This run uses the IHP SG13G2 PDK with a modified .lib file. The gates' delay, capacitance and power values were changed, so the results differ from those of the original IHP SG13G2. The other PDK files (.lef, .gds, wire RC) are unchanged.

<file path="config.mk">
export PLATFORM = ihp-sg13g2
export DESIGN_NAME = cmd_sequencer
export DESIGN_NICKNAME = d
export VERILOG_FILES = /design/src/rtl/cmd_sequencer.sv
export SDC_FILE = /design/constraint.sdc
export NUM_CORES = 1
export LEC_CHECK = 0
export BUFFER_PORTS_ARGS = -buffer_cell sg13g2_buf_2
export CAP_MARGIN = 20
export CORE_MARGIN = 20
export CORE_UTILIZATION = 30
export CTS_BUF_LIST = sg13g2_buf_4 sg13g2_buf_8 sg13g2_buf_16
export CTS_CLUSTER_DIAMETER = 60
export DETAILED_ROUTE_END_ITERATION = 16
export LIB_FILES = /design/modified/sg13g2_stdcell_typ_1p20V_25C.lib
export PLACE_DENSITY_LB_ADDON = 0.1
export SETUP_SLACK_MARGIN = 0.2
export SLEW_MARGIN = 20
export SYNTH_ARGS = -nofsm -noshare
export SYNTH_HDL_FRONTEND = slang
export SYNTH_SLANG_ARGS = --single-unit
</file>
<file path="constraint.sdc">
create_clock -name clk -period 2.4 [get_ports clk]
set_input_delay 0.36 -clock clk [delete_from_list [all_inputs] [get_ports clk]]
set_output_delay 0.36 -clock clk [all_outputs]
set_load 0.02 [all_outputs]
</file>
<file path="src/rtl/cmd_sequencer.sv">
// Command front-end for the breadboard datapath: buffers commands in a small FIFO,
// issues one per cycle, polls ATLOC after GOTO, halts on SHUTDOWN, flushes on RESET.
module cmd_sequencer #(
   parameter int unsigned DEPTH   = 4,
   parameter int unsigned AW      = 2,
   parameter int unsigned TIMEOUT = 255
) (
   input  logic          clk,
   input  logic          reset,
   input  logic          cmd_valid,
   output logic          cmd_ready,
   input  logic [3:0]    cmd_opcode,
   input  logic [7:0]    cmd_data,
   input  logic [15:0]   cmd_loc,
   input  logic [7:0]    alb,
   output logic [3:0]    opcode,
   output logic [7:0]    DataIn,
   output logic [15:0]   LocIn,
   output logic          busy,
   output logic [AW:0]   count,
   output logic          timeout_err
);
   localparam int unsigned CW = AW + 1;
   localparam int unsigned TW = 16;
   localparam int unsigned EW = 28;

   localparam logic [3:0] OP_NOOP     = 4'b0000;
   localparam logic [3:0] OP_GOTO     = 4'b0110;
   localparam logic [3:0] OP_ATLOC    = 4'b1010;
   localparam logic [3:0] OP_RESET    = 4'b1100;
   localparam logic [3:0] OP_SHUTDOWN = 4'b1101;

   typedef enum logic [1:0] {IDLE, WAIT_LOC, HALT} state_t;

   state_t          state, state_nxt;
   logic [EW-1:0]   mem [DEPTH];
   logic [AW-1:0]   rd_ptr, wr_ptr;
   logic [TW-1:0]   timer, timer_nxt;
   logic [15:0]     target, target_nxt;
   logic [CW-1:0]   count_nxt;
   logic [3:0]      op_nxt;
   logic [7:0]      data_nxt;
   logic [15:0]     loc_nxt;
   logic            err_nxt;
   logic            accept, is_reset_cmd, queueable, push, pop, flush;
   logic [EW-1:0]   head;

   // Opcodes that occupy a FIFO slot; NOOP, RESET and undefined codes never do.
   always_comb begin
      queueable = 1'b0;
      case (cmd_opcode)
         4'b0100, 4'b0101, 4'b0110, 4'b0111,
         4'b1000, 4'b1001, 4'b1010, 4'b1101: queueable = 1'b1;
         default:                            queueable = 1'b0;
      endcase
   end

   assign is_reset_cmd = (cmd_opcode == OP_RESET);
   assign cmd_ready    = (count != CW'(DEPTH)) || is_reset_cmd;
   assign accept       = cmd_valid && cmd_ready;
   assign push         = accept && queueable;
   assign head         = mem[rd_ptr];

   // Next-state and next-output decode; a RESET command overrides everything else.
   always_comb begin
      state_nxt  = state;
      timer_nxt  = timer;
      target_nxt = target;
      err_nxt    = timeout_err;
      op_nxt     = OP_NOOP;
      data_nxt   = 8'd0;
      loc_nxt    = 16'd0;
      pop        = 1'b0;
      flush      = 1'b0;
      if (accept && is_reset_cmd) begin
         flush     = 1'b1;
         state_nxt = IDLE;
         timer_nxt = TW'(0);
         err_nxt   = 1'b0;
         op_nxt    = OP_RESET;
      end else begin
         case (state)
            IDLE: begin
               if (count != CW'(0)) begin
                  pop      = 1'b1;
                  op_nxt   = head[27:24];
                  data_nxt = head[23:16];
                  loc_nxt  = head[15:0];
                  if (head[27:24] == OP_GOTO) begin
                     state_nxt  = WAIT_LOC;
                     target_nxt = head[15:0];
                     timer_nxt  = TW'(0);
                  end else if (head[27:24] == OP_SHUTDOWN) begin
                     state_nxt = HALT;
                  end
               end
            end
            WAIT_LOC: begin
               if (alb != 8'd0) begin
                  state_nxt = IDLE;
               end else if (timer == TW'(TIMEOUT)) begin
                  err_nxt   = 1'b1;
                  state_nxt = IDLE;
               end else begin
                  op_nxt    = OP_ATLOC;
                  loc_nxt   = target;
                  timer_nxt = timer + TW'(1);
               end
            end
            HALT:    state_nxt = HALT;
            default: state_nxt = IDLE;
         endcase
      end

      if (flush)
         count_nxt = CW'(0);
      else
         count_nxt = count + CW'(push) - CW'(pop);
   end

   always_ff @(posedge clk) begin
      if (reset) begin
         state       <= IDLE;
         rd_ptr      <= AW'(0);
         wr_ptr      <= AW'(0);
         count       <= CW'(0);
         timer       <= TW'(0);
         target      <= 16'd0;
         timeout_err <= 1'b0;
         opcode      <= OP_NOOP;
         DataIn      <= 8'd0;
         LocIn       <= 16'd0;
         busy        <= 1'b0;
      end else begin
         state       <= state_nxt;
         count       <= count_nxt;
         timer       <= timer_nxt;
         target      <= target_nxt;
         timeout_err <= err_nxt;
         opcode      <= op_nxt;
         DataIn      <= data_nxt;
         LocIn       <= loc_nxt;
         busy        <= (state_nxt != IDLE) || (count_nxt != CW'(0));
         if (flush) begin
            rd_ptr <= AW'(0);
            wr_ptr <= AW'(0);
         end else begin
            if (push) wr_ptr <= wr_ptr + AW'(1);
            if (pop)  rd_ptr <= rd_ptr + AW'(1);
         end
      end
   end

   // Storage array carries no reset; validity is tracked by count.
   always_ff @(posedge clk) begin
      if (push && !reset)
         mem[wr_ptr] <= {cmd_opcode, cmd_data, cmd_loc};
   end

endmodule

</file>
<file path="ihp-sg13g2_excerpts/config.mk">
# From ihp-sg13g2/config.mk (excerpt)
# A value set with ?= is a default, which the design's own settings replace.
export DONT_USE_CELLS += \
sg13g2_lgcp_1 \
sg13g2_sighold \
sg13g2_slgcp_1 \
sg13g2_dfrbp_2
export IO_PLACER_V ?= Metal2
export IO_PLACER_H ?= Metal3
export CORE_MARGIN ?= 17.5
export PLACE_DENSITY ?= 0.65
export MIN_ROUTING_LAYER    ?= Metal2
export MAX_ROUTING_LAYER    ?= Metal5
</file>
<file path="ihp-sg13g2_excerpts/tech.lef">
# From ihp-sg13g2/lef/sg13g2_tech.lef (excerpt)
LAYER Metal2
  TYPE ROUTING ;
  DIRECTION VERTICAL ;
  PITCH 0.48 ;
  WIDTH 0.20 ;
END Metal2
LAYER Metal3
  TYPE ROUTING ;
  DIRECTION HORIZONTAL ;
  PITCH 0.42 ;
  WIDTH 0.20 ;
END Metal3
LAYER Metal4
  TYPE ROUTING ;
  DIRECTION VERTICAL ;
  PITCH 0.48 ;
  WIDTH 0.20 ;
END Metal4
LAYER Metal5
  TYPE ROUTING ;
  DIRECTION HORIZONTAL ;
  PITCH 0.42 ;
  WIDTH 0.20 ;
END Metal5
# From ihp-sg13g2/lef/sg13g2_stdcell.lef (excerpt)
SITE CoreSite
  CLASS CORE ;
  SIZE 0.48 BY 3.78 ;
END CoreSite
</file>
<file path="ihp-sg13g2_excerpts/setRC.tcl">
# From ihp-sg13g2/setRC.tcl (excerpt)
# kohm/um and pF/um, for estimates until the routed wires are extracted.
set_layer_rc -layer Metal2 -resistance 2.53519E-03 -capacitance 1.69121E-04
set_layer_rc -layer Metal3 -resistance 1.54329E-03 -capacitance 1.82832E-04
set_layer_rc -layer Metal4 -resistance 6.31424E-04 -capacitance 1.66454E-04
set_layer_rc -layer Metal5 -resistance 6.84051E-04 -capacitance 8.57431E-05
set_wire_rc -signal -resistance 2.07259E-03 -capacitance 1.73072E-04
set_wire_rc -clock -resistance 2.48603E-03 -capacitance 1.44812E-04
</file>
<file path="ihp-sg13g2_excerpts/modified/cells.lib">
/* modified .lib: these are not the original PDK's values */
/* Excerpt of the modified library that the flow read. It holds, for a selection of cell families,
   the type with the most total area after synthesis of the first run. Some cells of the worst setup
   path after layout of the first run are included. Some of that path's arcs have their delay table,
   with only the index points near the path's slews and loads. Of an arc's conditions, only those
   that set its delay on the path are kept. The other tables are samples, cut to their first index
   points. Everything else is left out. */
/* /design/modified/sg13g2_stdcell_typ_1p20V_25C.lib (modified) */
library (sg13g2_stdcell_typ_1p20V_25C) {
  delay_model : table_lookup;
  capacitive_load_unit (1,pf);
  leakage_power_unit : "1pW";
  time_unit : "1ns";
  voltage_unit : "1V";
  nom_voltage : 1.2;
  power_lut_template (POWER_7x7ds1) {
    variable_1 : input_transition_time;
    variable_2 : total_output_net_capacitance;
  }
  lu_table_template (TIMING_DELAY_7x7ds1) {
    variable_1 : input_net_transition;
    variable_2 : total_output_net_capacitance;
  }
  power_lut_template (passive_POWER_7x1ds1) {
    variable_1 : input_transition_time;
  }
  cell (sg13g2_a21oi_1) {
    area : 9.072;
    cell_leakage_power : 64.1071;
    pin (Y) {
      direction : "output";
      function : "!((A1*A2)+B1)";
    }
    pin (A1) {
      direction : "input";
      capacitance : 0.0039181;
      rise_capacitance : 0.0038817;
      fall_capacitance : 0.0039545;
    }
    pin (A2) {
      direction : "input";
      capacitance : 0.00396434;
      rise_capacitance : 0.00402457;
      fall_capacitance : 0.00390411;
    }
    pin (B1) {
      direction : "input";
      capacitance : 0.00374178;
      rise_capacitance : 0.00383344;
      fall_capacitance : 0.00365013;
    }
  }
  cell (sg13g2_a22oi_1) {
    area : 10.8486;
    pin (Y) {
      direction : "output";
      function : "!((A1*A2)+(B1*B2))";
      timing () {
        related_pin : "B1";
        timing_sense : negative_unate;
        timing_type : combinational;
        when : "(A1 * !A2)";
        cell_rise (TIMING_DELAY_7x7ds1) {
          index_1 ("0.0966, 0.174");
          index_2 ("0.001, 0.0234, 0.039");
          values ( \
            "0.0805861, 0.207209, 0.29045", \
            "0.0997768, 0.238863, 0.322776" \
          );
        }
      }
    }
    pin (A1) {
      direction : "input";
      capacitance : 0.00403469;
      rise_capacitance : 0.00400474;
      fall_capacitance : 0.00406465;
    }
    pin (A2) {
      direction : "input";
      capacitance : 0.0040244;
      rise_capacitance : 0.00409118;
      fall_capacitance : 0.00395763;
    }
    pin (B1) {
      direction : "input";
      capacitance : 0.00394923;
      rise_capacitance : 0.00412757;
      fall_capacitance : 0.00377091;
    }
    pin (B2) {
      direction : "input";
      capacitance : 0.00392001;
      rise_capacitance : 0.00400243;
      fall_capacitance : 0.0038376;
    }
  }
  cell (sg13g2_and2_1) {
    area : 9.072;
    cell_leakage_power : 57.7962;
    pin (X) {
      direction : "output";
      function : "(A*B)";
      timing () {
        related_pin : "A";
        timing_sense : positive_unate;
        timing_type : combinational;
        cell_rise (TIMING_DELAY_7x7ds1) {
          index_1 ("0.0186, 0.0966, 0.174");
          index_2 ("0.001, 0.0234");
          values ( \
            "0.053701, 0.109416", \
            "0.0797746, 0.136278", \
            "0.0968849, 0.154058" \
          );
        }
      }
    }
    pin (A) {
      direction : "input";
      capacitance : 0.00282224;
      rise_capacitance : 0.00282425;
      fall_capacitance : 0.00282022;
    }
    pin (B) {
      direction : "input";
      capacitance : 0.00281509;
      rise_capacitance : 0.00287434;
      fall_capacitance : 0.00275584;
    }
  }
  cell (sg13g2_buf_1) {
    area : 7.2576;
    pin (X) {
      direction : "output";
      function : "A";
      timing () {
        related_pin : "A";
        timing_sense : positive_unate;
        timing_type : combinational;
        cell_rise (TIMING_DELAY_7x7ds1) {
          index_1 ("0.174, 0.3294");
          index_2 ("0.039, 0.0648, 0.108, 0.18");
          values ( \
            "0.214343, 0.286279, 0.406452, 0.606907", \
            "0.246186, 0.317797, 0.437829, 0.63809" \
          );
        }
      }
    }
    pin (A) {
      direction : "input";
      capacitance : 0.00258026;
      rise_capacitance : 0.00261371;
      fall_capacitance : 0.00254682;
    }
  }
  cell (sg13g2_buf_4) {
    area : 14.5152;
    cell_leakage_power : 168.677;
    pin (X) {
      direction : "output";
      function : "A";
    }
    pin (A) {
      direction : "input";
      capacitance : 0.00422045;
      rise_capacitance : 0.00439949;
      fall_capacitance : 0.00404143;
    }
  }
  cell (sg13g2_dfrbpq_1) {
    area : 48.9888;
    cell_leakage_power : 326.73;
    pin (Q) {
      direction : "output";
      function : "IQ";
      timing () {
        related_pin : "CLK";
        timing_sense : non_unate;
        timing_type : rising_edge;
        cell_rise (TIMING_DELAY_7x7ds1) {
          index_1 ("0.0186, 0.0966, 0.174");
          index_2 ("0.0648, 0.108");
          values ( \
            "0.279496, 0.378716", \
            "0.310956, 0.410242", \
            "0.332143, 0.431397" \
          );
        }
      }
    }
    pin (CLK) {
      direction : "input";
      capacitance : 0.00268659;
      rise_capacitance : 0.00288027;
      fall_capacitance : 0.00246063;
      internal_power () {
        rise_power (passive_POWER_7x1ds1) {
          index_1 ("0.0186, 0.0966");
          values ( \
            "0.0079537, 0.00767556" \
          );
        }
      }
    }
    pin (D) {
      direction : "input";
      capacitance : 0.00137703;
      rise_capacitance : 0.00136724;
      fall_capacitance : 0.00138683;
    }
    pin (RESET_B) {
      direction : "input";
      capacitance : 0.00493406;
      rise_capacitance : 0.00494369;
      fall_capacitance : 0.00492603;
    }
    ff (IQ,IQN) {
      clear : "RESET_B'";
      clocked_on : "CLK";
      next_state : "D";
    }
  }
  cell (sg13g2_inv_1) {
    area : 5.4432;
    cell_leakage_power : 31.5016;
    pin (Y) {
      direction : "output";
      function : "!(A)";
      timing () {
        related_pin : "A";
        timing_sense : negative_unate;
        timing_type : combinational;
        cell_rise (TIMING_DELAY_7x7ds1) {
          index_1 ("0.0186, 0.0966");
          index_2 ("0.001, 0.0234");
          values ( \
            "0.0164518, 0.0679175", \
            "0.0318667, 0.101903" \
          );
        }
      }
    }
    pin (A) {
      direction : "input";
      capacitance : 0.00329757;
      rise_capacitance : 0.00335708;
      fall_capacitance : 0.00323807;
    }
  }
  cell (sg13g2_mux2_1) {
    area : 18.144;
    cell_leakage_power : 113.316;
    pin (X) {
      direction : "output";
      function : "(!S*A0)+(S*A1)";
      internal_power () {
        related_pin : "S";
        rise_power (POWER_7x7ds1) {
          index_1 ("0.0186, 0.0966");
          index_2 ("0.001, 0.0234, 0.039");
          values ( \
            "0.0058999, 0.00614729, 0.00616517", \
            "0.00584053, 0.00607537, 0.00611333" \
          );
        }
      }
    }
    pin (A0) {
      direction : "input";
      capacitance : 0.0040596;
      rise_capacitance : 0.00412159;
      fall_capacitance : 0.0039976;
    }
    pin (A1) {
      direction : "input";
      capacitance : 0.00421153;
      rise_capacitance : 0.00427327;
      fall_capacitance : 0.00414979;
    }
    pin (S) {
      direction : "input";
      capacitance : 0.00737345;
      rise_capacitance : 0.00744102;
      fall_capacitance : 0.00730588;
    }
  }
  cell (sg13g2_mux4_1) {
    area : 38.1024;
    pin (X) {
      direction : "output";
      function : "(A0*(!S0*!S1))+(A1*(S0*!S1))+(A2*(!S0*S1))+(A3*(S0*S1))";
      timing () {
        related_pin : "S0";
        timing_sense : negative_unate;
        timing_type : combinational;
        when : "(A2 * !A3 * S1)";
        cell_fall (TIMING_DELAY_7x7ds1) {
          index_1 ("0.3294, 0.6408");
          index_2 ("0.001, 0.0234, 0.039");
          values ( \
            "0.270132, 0.343409, 0.379566", \
            "0.320656, 0.394177, 0.430214" \
          );
        }
      }
    }
    pin (A0) {
      direction : "input";
      capacitance : 0.0040623;
      rise_capacitance : 0.00412578;
      fall_capacitance : 0.00399882;
    }
    pin (A1) {
      direction : "input";
      capacitance : 0.00402922;
      rise_capacitance : 0.0040888;
      fall_capacitance : 0.00396965;
    }
    pin (A2) {
      direction : "input";
      capacitance : 0.00406033;
      rise_capacitance : 0.00412129;
      fall_capacitance : 0.00399938;
    }
    pin (A3) {
      direction : "input";
      capacitance : 0.0041505;
      rise_capacitance : 0.00420975;
      fall_capacitance : 0.00409124;
    }
    pin (S0) {
      direction : "input";
      capacitance : 0.0120432;
      rise_capacitance : 0.0143528;
      fall_capacitance : 0.00973367;
    }
    pin (S1) {
      direction : "input";
      capacitance : 0.00732635;
      rise_capacitance : 0.00740702;
      fall_capacitance : 0.00724569;
    }
  }
  cell (sg13g2_nand2_1) {
    area : 7.2576;
    cell_leakage_power : 32.4982;
    pin (Y) {
      direction : "output";
      function : "!(A*B)";
      timing () {
        related_pin : "A";
        timing_sense : negative_unate;
        timing_type : combinational;
        cell_rise (TIMING_DELAY_7x7ds1) {
          index_1 ("0.0186, 0.0966");
          index_2 ("0.001, 0.0234");
          values ( \
            "0.0206734, 0.0790429", \
            "0.0397721, 0.117857" \
          );
        }
      }
    }
    pin (A) {
      direction : "input";
      capacitance : 0.00389601;
      rise_capacitance : 0.00395231;
      fall_capacitance : 0.0038397;
    }
    pin (B) {
      direction : "input";
      capacitance : 0.00402046;
      rise_capacitance : 0.00417964;
      fall_capacitance : 0.00386127;
    }
  }
  cell (sg13g2_nor2_1) {
    area : 7.2576;
    cell_leakage_power : 49.7541;
    pin (Y) {
      direction : "output";
      function : "!(A+B)";
      timing () {
        related_pin : "B";
        timing_sense : negative_unate;
        timing_type : combinational;
        cell_fall (TIMING_DELAY_7x7ds1) {
          index_1 ("0.0186, 0.0966, 0.174, 0.3294");
          index_2 ("0.001, 0.0234");
          values ( \
            "0.0225969, 0.0759528", \
            "0.0444924, 0.123374", \
            "0.0561799, 0.158782", \
            "0.0709353, 0.211726" \
          );
        }
      }
      internal_power () {
        related_pin : "B";
        rise_power (POWER_7x7ds1) {
          index_1 ("0.0186, 0.0966");
          index_2 ("0.001, 0.0234, 0.039");
          values ( \
            "0.00184645, 0.0021918, 0.00219388", \
            "0.00177749, 0.00198243, 0.00201179" \
          );
        }
      }
    }
    pin (A) {
      direction : "input";
      capacitance : 0.00437858;
      rise_capacitance : 0.00433754;
      fall_capacitance : 0.00441962;
    }
    pin (B) {
      direction : "input";
      capacitance : 0.00420345;
      rise_capacitance : 0.00430959;
      fall_capacitance : 0.00409729;
    }
  }
  cell (sg13g2_o21ai_1) {
    area : 9.072;
    cell_leakage_power : 82.316;
    pin (Y) {
      direction : "output";
      function : "!((A1+A2)*B1)";
      timing () {
        related_pin : "A1";
        timing_sense : negative_unate;
        timing_type : combinational;
        cell_rise (TIMING_DELAY_7x7ds1) {
          index_1 ("0.0186, 0.0966");
          index_2 ("0.001, 0.0234");
          values ( \
            "0.0427786, 0.143121", \
            "0.0610229, 0.16386" \
          );
        }
      }
    }
    pin (A1) {
      direction : "input";
      capacitance : 0.00441673;
      rise_capacitance : 0.00453808;
      fall_capacitance : 0.00429539;
    }
    pin (A2) {
      direction : "input";
      capacitance : 0.00437619;
      rise_capacitance : 0.00462108;
      fall_capacitance : 0.00413129;
    }
    pin (B1) {
      direction : "input";
      capacitance : 0.00420462;
      rise_capacitance : 0.0043225;
      fall_capacitance : 0.00408673;
    }
  }
  cell (sg13g2_or2_1) {
    area : 9.072;
    cell_leakage_power : 42.5112;
    pin (X) {
      direction : "output";
      function : "(A+B)";
      timing () {
        related_pin : "A";
        timing_sense : positive_unate;
        timing_type : combinational;
        cell_rise (TIMING_DELAY_7x7ds1) {
          index_1 ("0.0186, 0.0966");
          index_2 ("0.001, 0.0234, 0.039");
          values ( \
            "0.0360747, 0.0782982, 0.106095", \
            "0.0598595, 0.102418, 0.130249" \
          );
        }
      }
    }
    pin (A) {
      direction : "input";
      capacitance : 0.00343156;
      rise_capacitance : 0.00341843;
      fall_capacitance : 0.00344468;
    }
    pin (B) {
      direction : "input";
      capacitance : 0.003193;
      rise_capacitance : 0.00326505;
      fall_capacitance : 0.00312093;
    }
  }
  cell (sg13g2_tiehi) {
    area : 7.2576;
    cell_leakage_power : 31.9364;
    pin (L_HI) {
      direction : "output";
      function : "1";
    }
  }
  cell (sg13g2_xnor2_1) {
    area : 14.5152;
    cell_leakage_power : 95.4358;
    pin (Y) {
      direction : "output";
      function : "!(A^B)";
      timing () {
        related_pin : "A";
        timing_sense : non_unate;
        timing_type : combinational;
        cell_rise (TIMING_DELAY_7x7ds1) {
          index_1 ("0.0186, 0.0966, 0.174");
          index_2 ("0.001, 0.0234, 0.039");
          values ( \
            "0.0495005, 0.169638, 0.251476", \
            "0.0745634, 0.198911, 0.28108", \
            "0.090133, 0.224194, 0.307073" \
          );
        }
      }
    }
    pin (A) {
      direction : "input";
      capacitance : 0.00674615;
      rise_capacitance : 0.00678598;
      fall_capacitance : 0.00670632;
    }
    pin (B) {
      direction : "input";
      capacitance : 0.00610597;
      rise_capacitance : 0.00613153;
      fall_capacitance : 0.00608041;
    }
  }
}
</file>
Results with the modified .lib:
# [The excerpt's cells in the synthesized netlist of the first run]
[synth_cells_by_type] lib_cell="dfrbpq_1" n=185 area_um2=9062.9
[synth_cells_by_type] lib_cell="mux2_1" n=113 area_um2=2050.3
[synth_cells_by_type] lib_cell="mux4_1" n=28 area_um2=1066.9
[synth_cells_by_type] lib_cell="nor2_1" n=58 area_um2=420.9
[synth_cells_by_type] lib_cell="nand2_1" n=37 area_um2=268.5
[synth_cells_by_type] lib_cell="a21oi_1" n=24 area_um2=217.7
[synth_cells_by_type] lib_cell="xnor2_1" n=15 area_um2=217.7
[synth_cells_by_type] lib_cell="a22oi_1" n=17 area_um2=184.4
[synth_cells_by_type] lib_cell="buf_4" n=10 area_um2=145.2
[synth_cells_by_type] lib_cell="and2_1" n=13 area_um2=117.9
[synth_cells_by_type] lib_cell="buf_1" n=13 area_um2=94.3
[synth_cells_by_type] lib_cell="o21ai_1" n=7 area_um2=63.5
[synth_cells_by_type] lib_cell="inv_1" n=10 area_um2=54.4
[synth_cells_by_type] lib_cell="or2_1" n=4 area_um2=36.3
[synth_cells_by_type] lib_cell="tiehi" n=1 area_um2=7.3
[synth_cells_by_type] lib_cell="types not in the excerpt (19)" n=71 area_um2=899.9
[synth_cells_by_type] lib_cell="all cells" n=606 area_um2=14908.3

# [Slew, load and delay along the final worst setup path of the first run]
# With extracted wires. A load is pins plus wire; the timer also models wire resistance, so a delay can differ from the table's value at that load.
[layout_launch] path_kind="reg2reg" launch_clk_at_ns=0.3867
[layout_arcs] lib_cell="dfrbpq_1" pins="CLK to Q" edge_in_out="rise to rise" input_wire_delay_ns=0.0000 input_slew_ns=0.0283 fanout=6 load_pF=0.0777 arc_delay_ns=0.3125
[layout_arcs] lib_cell="buf_1" pins="A to X" edge_in_out="rise to rise" input_wire_delay_ns=0.0011 input_slew_ns=0.2635 fanout=5 load_pF=0.0652 arc_delay_ns=0.3046
[layout_arcs] lib_cell="buf_1" pins="A to X" edge_in_out="rise to rise" input_wire_delay_ns=0.0016 input_slew_ns=0.2696 fanout=8 load_pF=0.1464 arc_delay_ns=0.5309
[layout_arcs] lib_cell="mux4_1" pins="S0 to X" edge_in_out="rise to fall" input_wire_delay_ns=0.0018 input_slew_ns=0.5953 fanout=2 load_pF=0.0205 arc_delay_ns=0.3768
[layout_arcs] lib_cell="a22oi_1" pins="B1 to Y" edge_in_out="fall to rise" input_wire_delay_ns=0.0006 input_slew_ns=0.0980 fanout=1 load_pF=0.0073 arc_delay_ns=0.1164
[layout_arcs] lib_cell="nor2_1" pins="B to Y" edge_in_out="rise to fall" input_wire_delay_ns=0.0001 input_slew_ns=0.0976 fanout=1 load_pF=0.0028 arc_delay_ns=0.0510
[layout_path_end] arrival_ns=2.0842 required_ns=2.6851 slack_ns=0.6010

Results with the modified .lib:
==> qor.yml, run 1 <==
outcome: "finished, violations left"
violations: "fanout limit"
p_per_area_nw_per_um2: 463
clock_latency_ns: 0.39
die_y_um: 263
start_kind: "flip-flop"
setup_viol: 0
cts_sinks: 185
wl_metal2_mm: 14.6
drv_cap: 0
htreeDepth: 5
syn_inst: 606
grt_pass1_wl_mm: 40.6
wl_metal4_um: 73
cts_resized: 0
yosysTopAreaCellShare_pct: 60.8
fmax_mhz: 556
routed.top_layer: "Metal4"
drv_fanout: 1
via_per_inst: 5.41
post-cts-setup-buffer-count: 0
drcViolationCount: 0
metal3_length_mm: 11.7
yosysSeqAreaShare_pct: 60.8
cts_buffer_depth: 3
std_cell_rows: 58
synth_warnings: 1
final_cells: 925
buffer_ports.inserted: 72
final_core_utilization_pct: 37.5
criticalPathCategory: "flip-flop to flip-flop"
end_kind: "flip-flop"
dieWidth_um: 263
synth_area_um2: 14900
syn_area_per_cell_um2: 24.6
hold_buffers: 0
ys_ff_latch: 185
tns_ns: 0
vdd_ir_drop_max_mv: 3.32
hold_violations: 0
power_leakage_nw: 1100
cts-root-buf: "buf_8"
io_pins: 73
slew_headroom_pct: 76.1
worstPathRequired_ns: 2.69
drive_gt1_share_pct: 14.6
report.final.slew_viol_count: 0
antenna_found_initial: 0
synth_common_cells: "dfrbpq_1 (185), mux2_1 (113), nor2_1 (58)"
drtPass1Iterations: 4
vias: 5001
area_growth_pct: 22.7
wl_per_cell_um: 28.6
min_period_ns: 1.80
rsz0062_at_grt: "false"
drtIter0Drc: 123
cts_buffers: 49
worst_ep_arrival_time_ns: 2.08
gp_congestion: 0.494
grt_usage_pct: 5.20
yosysTopAreaCell: "dfrbpq_1"
nNetsFinal: 959
grt.overflow.total: 0
synth.most_common_cell: "dfrbpq_1"
clk_pin_slew_worst_paths_ns: 0.03
core_um2: 48800
grt_max_degree: 17
start_util_pct: 30.5
synth_cell_types: 34
dieArea_um2: 69100
grt_pass1_vias: 5546
tightest_slew_ns: 0.599
crit_path_max_fanout: 8
hp-class: "primary input to flip-flop"
diodes: 0
ys.flop_type: "dfrbpq_1"
n_tap_cell: 0
ant_nets: 0
dp.final_hpwl_mm: 20.1
dpl.cell_count: 869
post-route-period-util_pct: 75.0
cts_tree: "done"
wl_mm: 26.4
synth_top_cells_by_area: "dfrbpq_1 (61%), mux2_1 (14%), mux4_1 (7.2%)"
finClkSkew_ns: 0.00478
[cells in the final DEF (no fill, tap or decap), drive strengths merged]
master  instances
nor2b           4
nand3          11
nor4            5
a21oi          24
xor2            8
and2           13
dfrbpq        185
and3            1
xnor2          15
and4            3
or4             1
tiehi         185
nand2          38
o21ai           7
mux4           28
or3             1
nand4           6
buf           169
nand2b          3
a22oi          17
inv            17
mux2          113
or2             4
nor3            5
nand3b          3
nor2           59
[worst max-delay path, cell delays in order (launching register included)]
cell and delay [ns]:
dfrbpq_1 0.31, buf_1 0.30, buf_1 0.53, mux4_1 0.38
a22oi_1 0.12, nor2_1 0.05
[metal layers]
| metal | vias up | global-route usage, % |
|---|---|---|
| Metal1 | 2760 | - |
| Metal3 | 20 | 8.56 |
| Metal5 | - | 0 |
| Metal4 | 0 | 0 |
| Metal2 | 2221 | 12.7 |
[layout make-up]
type	instances	area, um2
Timing Repair Buffer	120	1030
Fill cell	3020	30500
Clock buffer	49	1500
Tie cell	185	1340
Clock inverter	7	38.1
Multi-Input combinational cell	369	5260
Sequential cell	185	9060
Inverter	10	54.4
[power by group]
group          switching [W]  total, W  internal (W)
combinational        0.00104   0.00178      0.000739
sequential          0.000339   0.00415       0.00381
clock                0.00101   0.00255       0.00154
total                0.00239   0.00847       0.00608
[logic make-up (layout without fill, tap and decap cells)]
| kind of cell | after synthesis | in the layout | share of synthesized area [%] |
|---|---|---|---|
| buffers and inverters | 51 | 186 | 3.89 |
| xor gates and xnor gates | 23 | 23 | 2.24 |
| muxes | 141 | 141 | 20.9 |
| other | 1 | 185 | 0.0487 |
| DFF | 185 | 185 | 60.8 |
| AOI/OAI and AO/OA | 48 | 48 | 3.12 |
| and+or+nand+nor | 157 | 157 | 8.99 |
[final timing paths]
path | startpoint | end | slack (ns) | cells past startpoint
worst min-delay path | reset | target[0] | 0.16 | 2
worst min register to register | timeout_err | timeout_err | 0.26 | 2
worst max-delay path | flip-flop | LocIn[13] | 0.60 | 5
worst max register to register | flip-flop | LocIn[13] | 0.60 | 5
[stage by stage]
| stage | hold WS (ns) | instance area, um2 | setup slack (ns) | total power, W |
|---|---|---|---|---|
| floorplan | 0.244 | 16200 | 0.813 | 0.00542 |
| global placement | 0.246 | 16800 | 0.372 | 0.00599 |
| detailed placement | 0.255 | 16800 | 0.365 | 0.00600 |
| CTS | 0.128 | 18300 | 0.549 | 0.00859 |
| global route | 0.126 | 18300 | 0.433 | 0.00894 |
| finish | 0.155 | 18300 | 0.601 | 0.00847 |
[registers in the layout, summed over array words and instances (netlist names), named ones only]
name / cells
mem: 112
timer: 16
LocIn: 16
count: 3
opcode: 4
DataIn: 8
target: 16
state: 2
rd_ptr: 2
busy: 1
timeout_err: 1
wr_ptr: 2
No activity file was read; power rests on OpenSTA's default activity.
==> inputs of run 2 (changes only) <==
- ABC_AREA: unset -> 1
- clock period: 2.4 -> 1.8 ns (I/O delays scaled with it)
Results with the modified .lib:
==> run 2 against run 1 <==
  * The run still ends with fanout limit unresolved
  * Final cell count up 42%
  * Highest routed layer unchanged
  * Critical path depth up 4
  * Largest cell class unchanged
  * Combinational power increased by 78%
==> qor.yml, run 2 <==
outcome: "finished, violations left"
violations: "fanout limit"
slew_headroom_pct: 88.1
yosysSeqAreaShare_pct: 58.5
drcViolationCount: 0
pre_cts_slack_ns: 0.221
layout.cells.most_common: "nand2_1"
dpl.cell_count: 1254
power_leakage_nw: 1130
hold_violations: 0
swShare_pct: 32.6
dieArea_um2: 71400
dp.final_hpwl_mm: 22.1
start_kind: "flip-flop"
die_y_um: 267
core_um2: 50600
synth_common_cells: "nand2_1 (218), o21ai_1 (204), dfrbpq_1 (185)"
combPwrFrac_pct: 25.9
cts_tree: "done"
cts_sinks: 185
worstPathRequired_ns: 2.09
grt_usage_pct: 5.45
n_tap_cell: 0
ys_ff_latch: 185
ys.flop_type: "dfrbpq_1"
syn_area_per_cell_um2: 16.1
area.sequential_um2: 9060
area_growth_pct: 23.6
largest_register: "mem"
drv_fanout: 1
fillCellCount: 3306
synth_warnings: 1
crit_path_max_fanout: 8
nNetsFinal: 1345
largest_reg_flops: 112
std_cell_rows: 59
synth_cell_types: 30
slowest_delay_ns: 0.28
finClkSkew_ns: 0.00585
clock_latency_ns: 0.39
synth_area_um2: 15500
htreeDepth: 5
ant_nets: 0
yosysTopAreaCellShare_pct: 58.5
crit_chain: "buf_2, nor2_1, o21ai_1, nand3_1, o21ai_1, nand4_1, o21ai_1, nand2_1, nor2b_1"
criticalPathCategory: "flip-flop to flip-flop"
io_pins: 73
clk_pin_slew_worst_paths_ns: 0.03
drtIter0Drc: 211
slowest_stage: "nand4_1"
setup_ws_ns: 0.355
gp_congestion: 0.500
antenna_found_initial: 0
postLayoutCellArea_um2: 19100
tightest_slew_ns: 0.297
fmax_mhz: 692
diodes: 0
grt_pass1_wl_mm: 45.8
vdd_ir_drop_max_mv: 15.1
report.final.slew_viol_count: 0
synth_top_cells_by_area: "dfrbpq_1 (59%), o21ai_1 (12%), nand2_1 (10%)"
grt.overflow.total: 0
drive_gt1_share_pct: 11.5
grt_pass1_vias: 7203
drtPass1Iterations: 5
post-cts-setup-buffer-count: 0
buffer_ports.inserted: 72
start_util_pct: 30.6
rsz0062_at_grt: "false"
crit_top_cell: "o21ai_1"
final_core_utilization_pct: 37.8
pwr-share-seq_pct: 46.3
cts-root-buf: "buf_8"
min_period_ns: 1.44
dieWidth_um: 267
vias: 6659
wl_per_cell_um: 21.9
end_kind: "flip-flop"
clockPowerShare_pct: 27.8
final_cells: 1311
worst_ep_arrival_time_ns: 1.73
via_per_inst: 5.08
wl_mm: 28.7
synth.most_common_cell: "nand2_1"
post-route-period-util_pct: 80.3
drv_cap: 0
syn_inst: 960
cts_buffer_depth: 3
grt_max_degree: 17
p_per_area_nw_per_um2: 636
yosysTopAreaCell: "dfrbpq_1"
hp-class: "primary input to flip-flop"
tns_ns: 0
p_switching_w: 0.00397
setup_viol: 0
placed_cell_area_um2: 17600
p_int_w: 0.00821
multi_input_area_um2: 5140
cts_buffers: 49
mostFrequentLayoutCells: "nand2_1 (217), o21ai_1 (204), dfrbpq_1 (185), tiehi (185), inv_1 (120)"
run 2: changes by cell type in the layout (fill, tap and decap cells not counted), sizes merged, moves of 13 or more:
| cell | previous run | this run |
|---|---|---|
| mux2 | 113 | 0 |
| nand2 | 38 | 220 |
| o21ai | 7 | 204 |
| buf | 169 | 210 |
| a21oi | 24 | 58 |
| xnor2 | 15 | 2 |
| mux4 | 28 | 0 |
| nor2 | 59 | 31 |
| inv | 17 | 128 |
run 2: layout make-up:
type,count,share of cell area (%)
clock buffer,49,7.85
clock inverter,7,0.199
inverter,121,3.57
multi-input combinational,602,26.8
sequential,185,47.3
tie,185,7.01
timing repair buffer,162,7.19
run 2: stage by stage:
step	power [W]	hold WS [ns]
floorplan	0.00788	0.220
global placement	0.00890	0.230
global route	0.0130	0.0317
detailed placement	0.00891	0.230
CTS	0.0124	0.0394
finish	0.0122	0.0636
run 2: what timing repair did:
| action | CTS | global route |
|---|---|---|
| endpoints found under the hold margin | 1 | 0 |
| hold buffers | 1 | 0 |
| gates resized for setup | 0 | 7 |
| endpoints found under the setup margin | 0 | 21 |
run 2: cell families (layout without fill, tap and decap cells):
logic type | count (synthesis) | after routing | synth area share, %
other | 1 | 185 | 0.0469
xor gates and xnor gates | 2 | 2 | 0.187
AOI/OAI and AO/OA | 288 | 288 | 17.3
DFF | 185 | 185 | 58.5
and+or+nand+nor | 312 | 312 | 15.7
buffers and inverters | 172 | 339 | 8.27
run 2: worst max-delay path: cells and delay by family, from the launching register on:
kind	cells	cell delay [ns]
buffers and inverters	1	0.17
AOI/OAI and AO/OA	3	0.35
and+or+nand+nor	5	0.59
DFF	1	0.22
run 2: per-layer routing:
metal	wire length (um)	vias up	track usage (%)
Metal1	-	3778	-
Metal2	15300	2857	12.8
Metal3	13100	24	9.36
Metal4	216	0	0
Metal5	0	-	0
run 2: worst paths after layout:
path / to / start / slack (ns) / cells after the start
worst min-delay path: mem[3][24] / cmd_opcode[0] / 0.06 / 3
worst min register to register: mem[0][27] / mem[0][27] / 0.24 / 2
worst max-delay path: timer[15] / flip-flop / 0.36 / 9
worst max register to register: timer[15] / flip-flop / 0.36 / 9
run 2: power groups by stage:
stage / clock network, W / registers (W) / logic [W]
2_1_floorplan: 0 / 0.00573 / 0.00214
3_3_place_gp: 0 / 0.00569 / 0.00322
3_5_place_dp: 0 / 0.00569 / 0.00322
4_1_cts: 0.00348 / 0.00566 / 0.00324
5_1_grt: 0.00366 / 0.00574 / 0.00364
6_report: 0.00338 / 0.00564 / 0.00316
==> inputs of run 3 (changes only) <==
- clock period: 1.8 -> 1.3 ns (I/O delays scaled with it)
Results with the modified .lib:
==> run 3 against run 2 <==
  * The flow still finishes with violations (fanout limit)
  * Utilization rose by 8.4 points
  * First-iteration DRC count down 6.2%
  * Global-route usage grew 0.20 points
  * Count of clock-buffer cells in the layout stayed put
  * Critical path depth up 1
  * Clock power grew 41%
  * Combinational power rose by 94%
  * Worst setup slack worse by 0.35 ns
  * Register-to-register slack lost 0.35 ns
==> qor.yml, run 3 (synthesized netlist as in run 2, its figures left out) <==
area.sequential_um2: 9080
rsz0062_at_grt: "true"
clk_pin_slew_worst_paths_ns: 0.03
dp.final_hpwl_mm: 22.5
final_cells: 1437
dieArea_um2: 71400
drtIter0Drc: 198
start_util_pct: 30.6
clock_latency_ns: 0.39
cts-root-buf: "buf_8"
worst_ep_arrival_time_ns: 1.58
criticalPathCategory: "flip-flop to flip-flop"
drive_gt1_share_pct: 30.6
drtPass1Iterations: 4
drv_fanout: 1
setup_viol: 0
cts_buffer_depth: 3
report.final.slew_viol_count: 0
htreeDepth: 5
end_kind: "flip-flop"
final_core_utilization_pct: 46.2
diodes: 0
drv_cap: 0
io_pins: 73
grt_pass1_wl_mm: 47.8
grt_usage_pct: 5.65
worstPathRequired_ns: 1.58
start_kind: "flip-flop"
largest_register: "mem"
pwr-share-seq_pct: 42.3
core_um2: 50600
postLayoutCellArea_um2: 23400
p_per_area_nw_per_um2: 806
ant_nets: 0
nNetsFinal: 1470
post-route-period-util_pct: 99.5
power_leakage_nw: 1030
cts_sinks: 185
hp-class: "primary input to flip-flop"
gp_congestion: 0.502
largest_reg_flops: 112
grt_max_degree: 17
vdd_ir_drop_max_mv: 20.2
placed_cell_area_um2: 18600
drcViolationCount: 0
area_growth_pct: 51.1
mostFrequentLayoutCells: "o21ai_1 (204), tiehi (185), dfrbpq_1 (175)"
die_y_um: 267
p_switching_w: 0.00627
layout.cells.most_common: "o21ai_1"
std_cell_rows: 59
n_tap_cell: 0
tightest_slew_ns: 0.212
grt.busiest_layer: "Metal2"
swShare_pct: 33.2
outcome: "finished, violations left"
violations: "fanout limit"
clockPowerShare_pct: 25.2
finClkSkew_ns: 0.00904
fillCellCount: 3032
crit_path_max_fanout: 8
use_metal3_pct: 9.60
p_int_w: 0.0126
cts_buffers: 49
wl_mm: 31.2
vias: 7153
wl_per_cell_um: 21.7
buffer_ports.inserted: 72
via_per_inst: 4.98
p_total_w: 0.0189
min_period_ns: 1.29
grt_use_metal2_pct: 13.4
dieWidth_um: 267
grt.overflow.total: 0
hold_violations: 0
slew_headroom_pct: 91.5
cts_tree: "done"
combPwrFrac_pct: 32.5
fmax_mhz: 773
holdWs_ns: 0.0204
multi_input_area_um2: 5740
grt_pass1_vias: 7498
dpl.cell_count: 1303
antenna_found_initial: 0
metal4_usage_pct: 0
run 3: changes by cell type in the layout (fill, tap and decap cells not counted), moves of 20 or more:
cell	previous run	this run
inv_1	120	100
dlygate4sd3_1	1	21
buf_8	34	70
nand2_2	3	146
nand2_1	217	74
buf_16	16	63
run 3: final timing paths:
check | cells past startpoint | from | to | slack, ns
max reg2reg | 10 | flip-flop | timer[1] | 0.006
max | 10 | flip-flop | timer[1] | 0.006
min | 3 | cmd_data[1] | mem[1][17] | 0.02
min reg2reg | 2 | mem[0][27] | mem[0][27] | 0.24
run 3: power groups by stage:
stage	logic [W]	registers, W	clock network, W
5_1_grt	0.00684	0.00811	0.00509
6_report	0.00613	0.00799	0.00475
2_1_floorplan	0.00309	0.00795	0
3_5_place_dp	0.00491	0.00787	0
4_1_cts	0.00559	0.00786	0.00487
3_3_place_gp	0.00489	0.00787	0
run 3: what timing repair did:
action | CTS | global route
setup endpoints to repair | 116 | 149
hold endpoints to repair | 62 | 4
hold buffers | 20 | 1
setup buffers | 31 | 25
pin swaps | 27 | 35
resized for setup | 96 | 242
run 3: worst max-delay path, stage by stage (launching register included):
cell,delay [ns]
dfrbpq_2,0.17
buf_8,0.09
a21o_1,0.10
o21ai_1,0.13
nand2_2,0.08
o21ai_1,0.16
buf_2,0.15
buf_1,0.07
buf_2,0.09
a21oi_2,0.06
nor3_2,0.08
run 3: through the flow:
step	setup TNS [ns]	setup slack, ns
after global routing	-1.08	-0.0864
final	0	0.00629
after global placement	-6.28	-0.110
after CTS	-0.00122	-0.00122
after floorplan	0	0.0874
after detailed placement	-6.63	-0.108
run 3: layout make-up:
cell class	instances	share of cell area, %
multi-input combinational	602	24.5
clock inverter	8	0.186
tie	185	5.74
sequential	185	38.8
inverter	121	3.41
clock buffer	49	6.43
timing repair buffer	287	20.9
run 3: per-layer routing:
metal / share of wire (%) / wire length [um] / vias up
Metal5: 0 / 0 / -
Metal4: 0.43 / 134 / 0
Metal3: 44 / 13900 / 34
Metal2: 55 / 17200 / 3084
Metal1: - / - / 4035
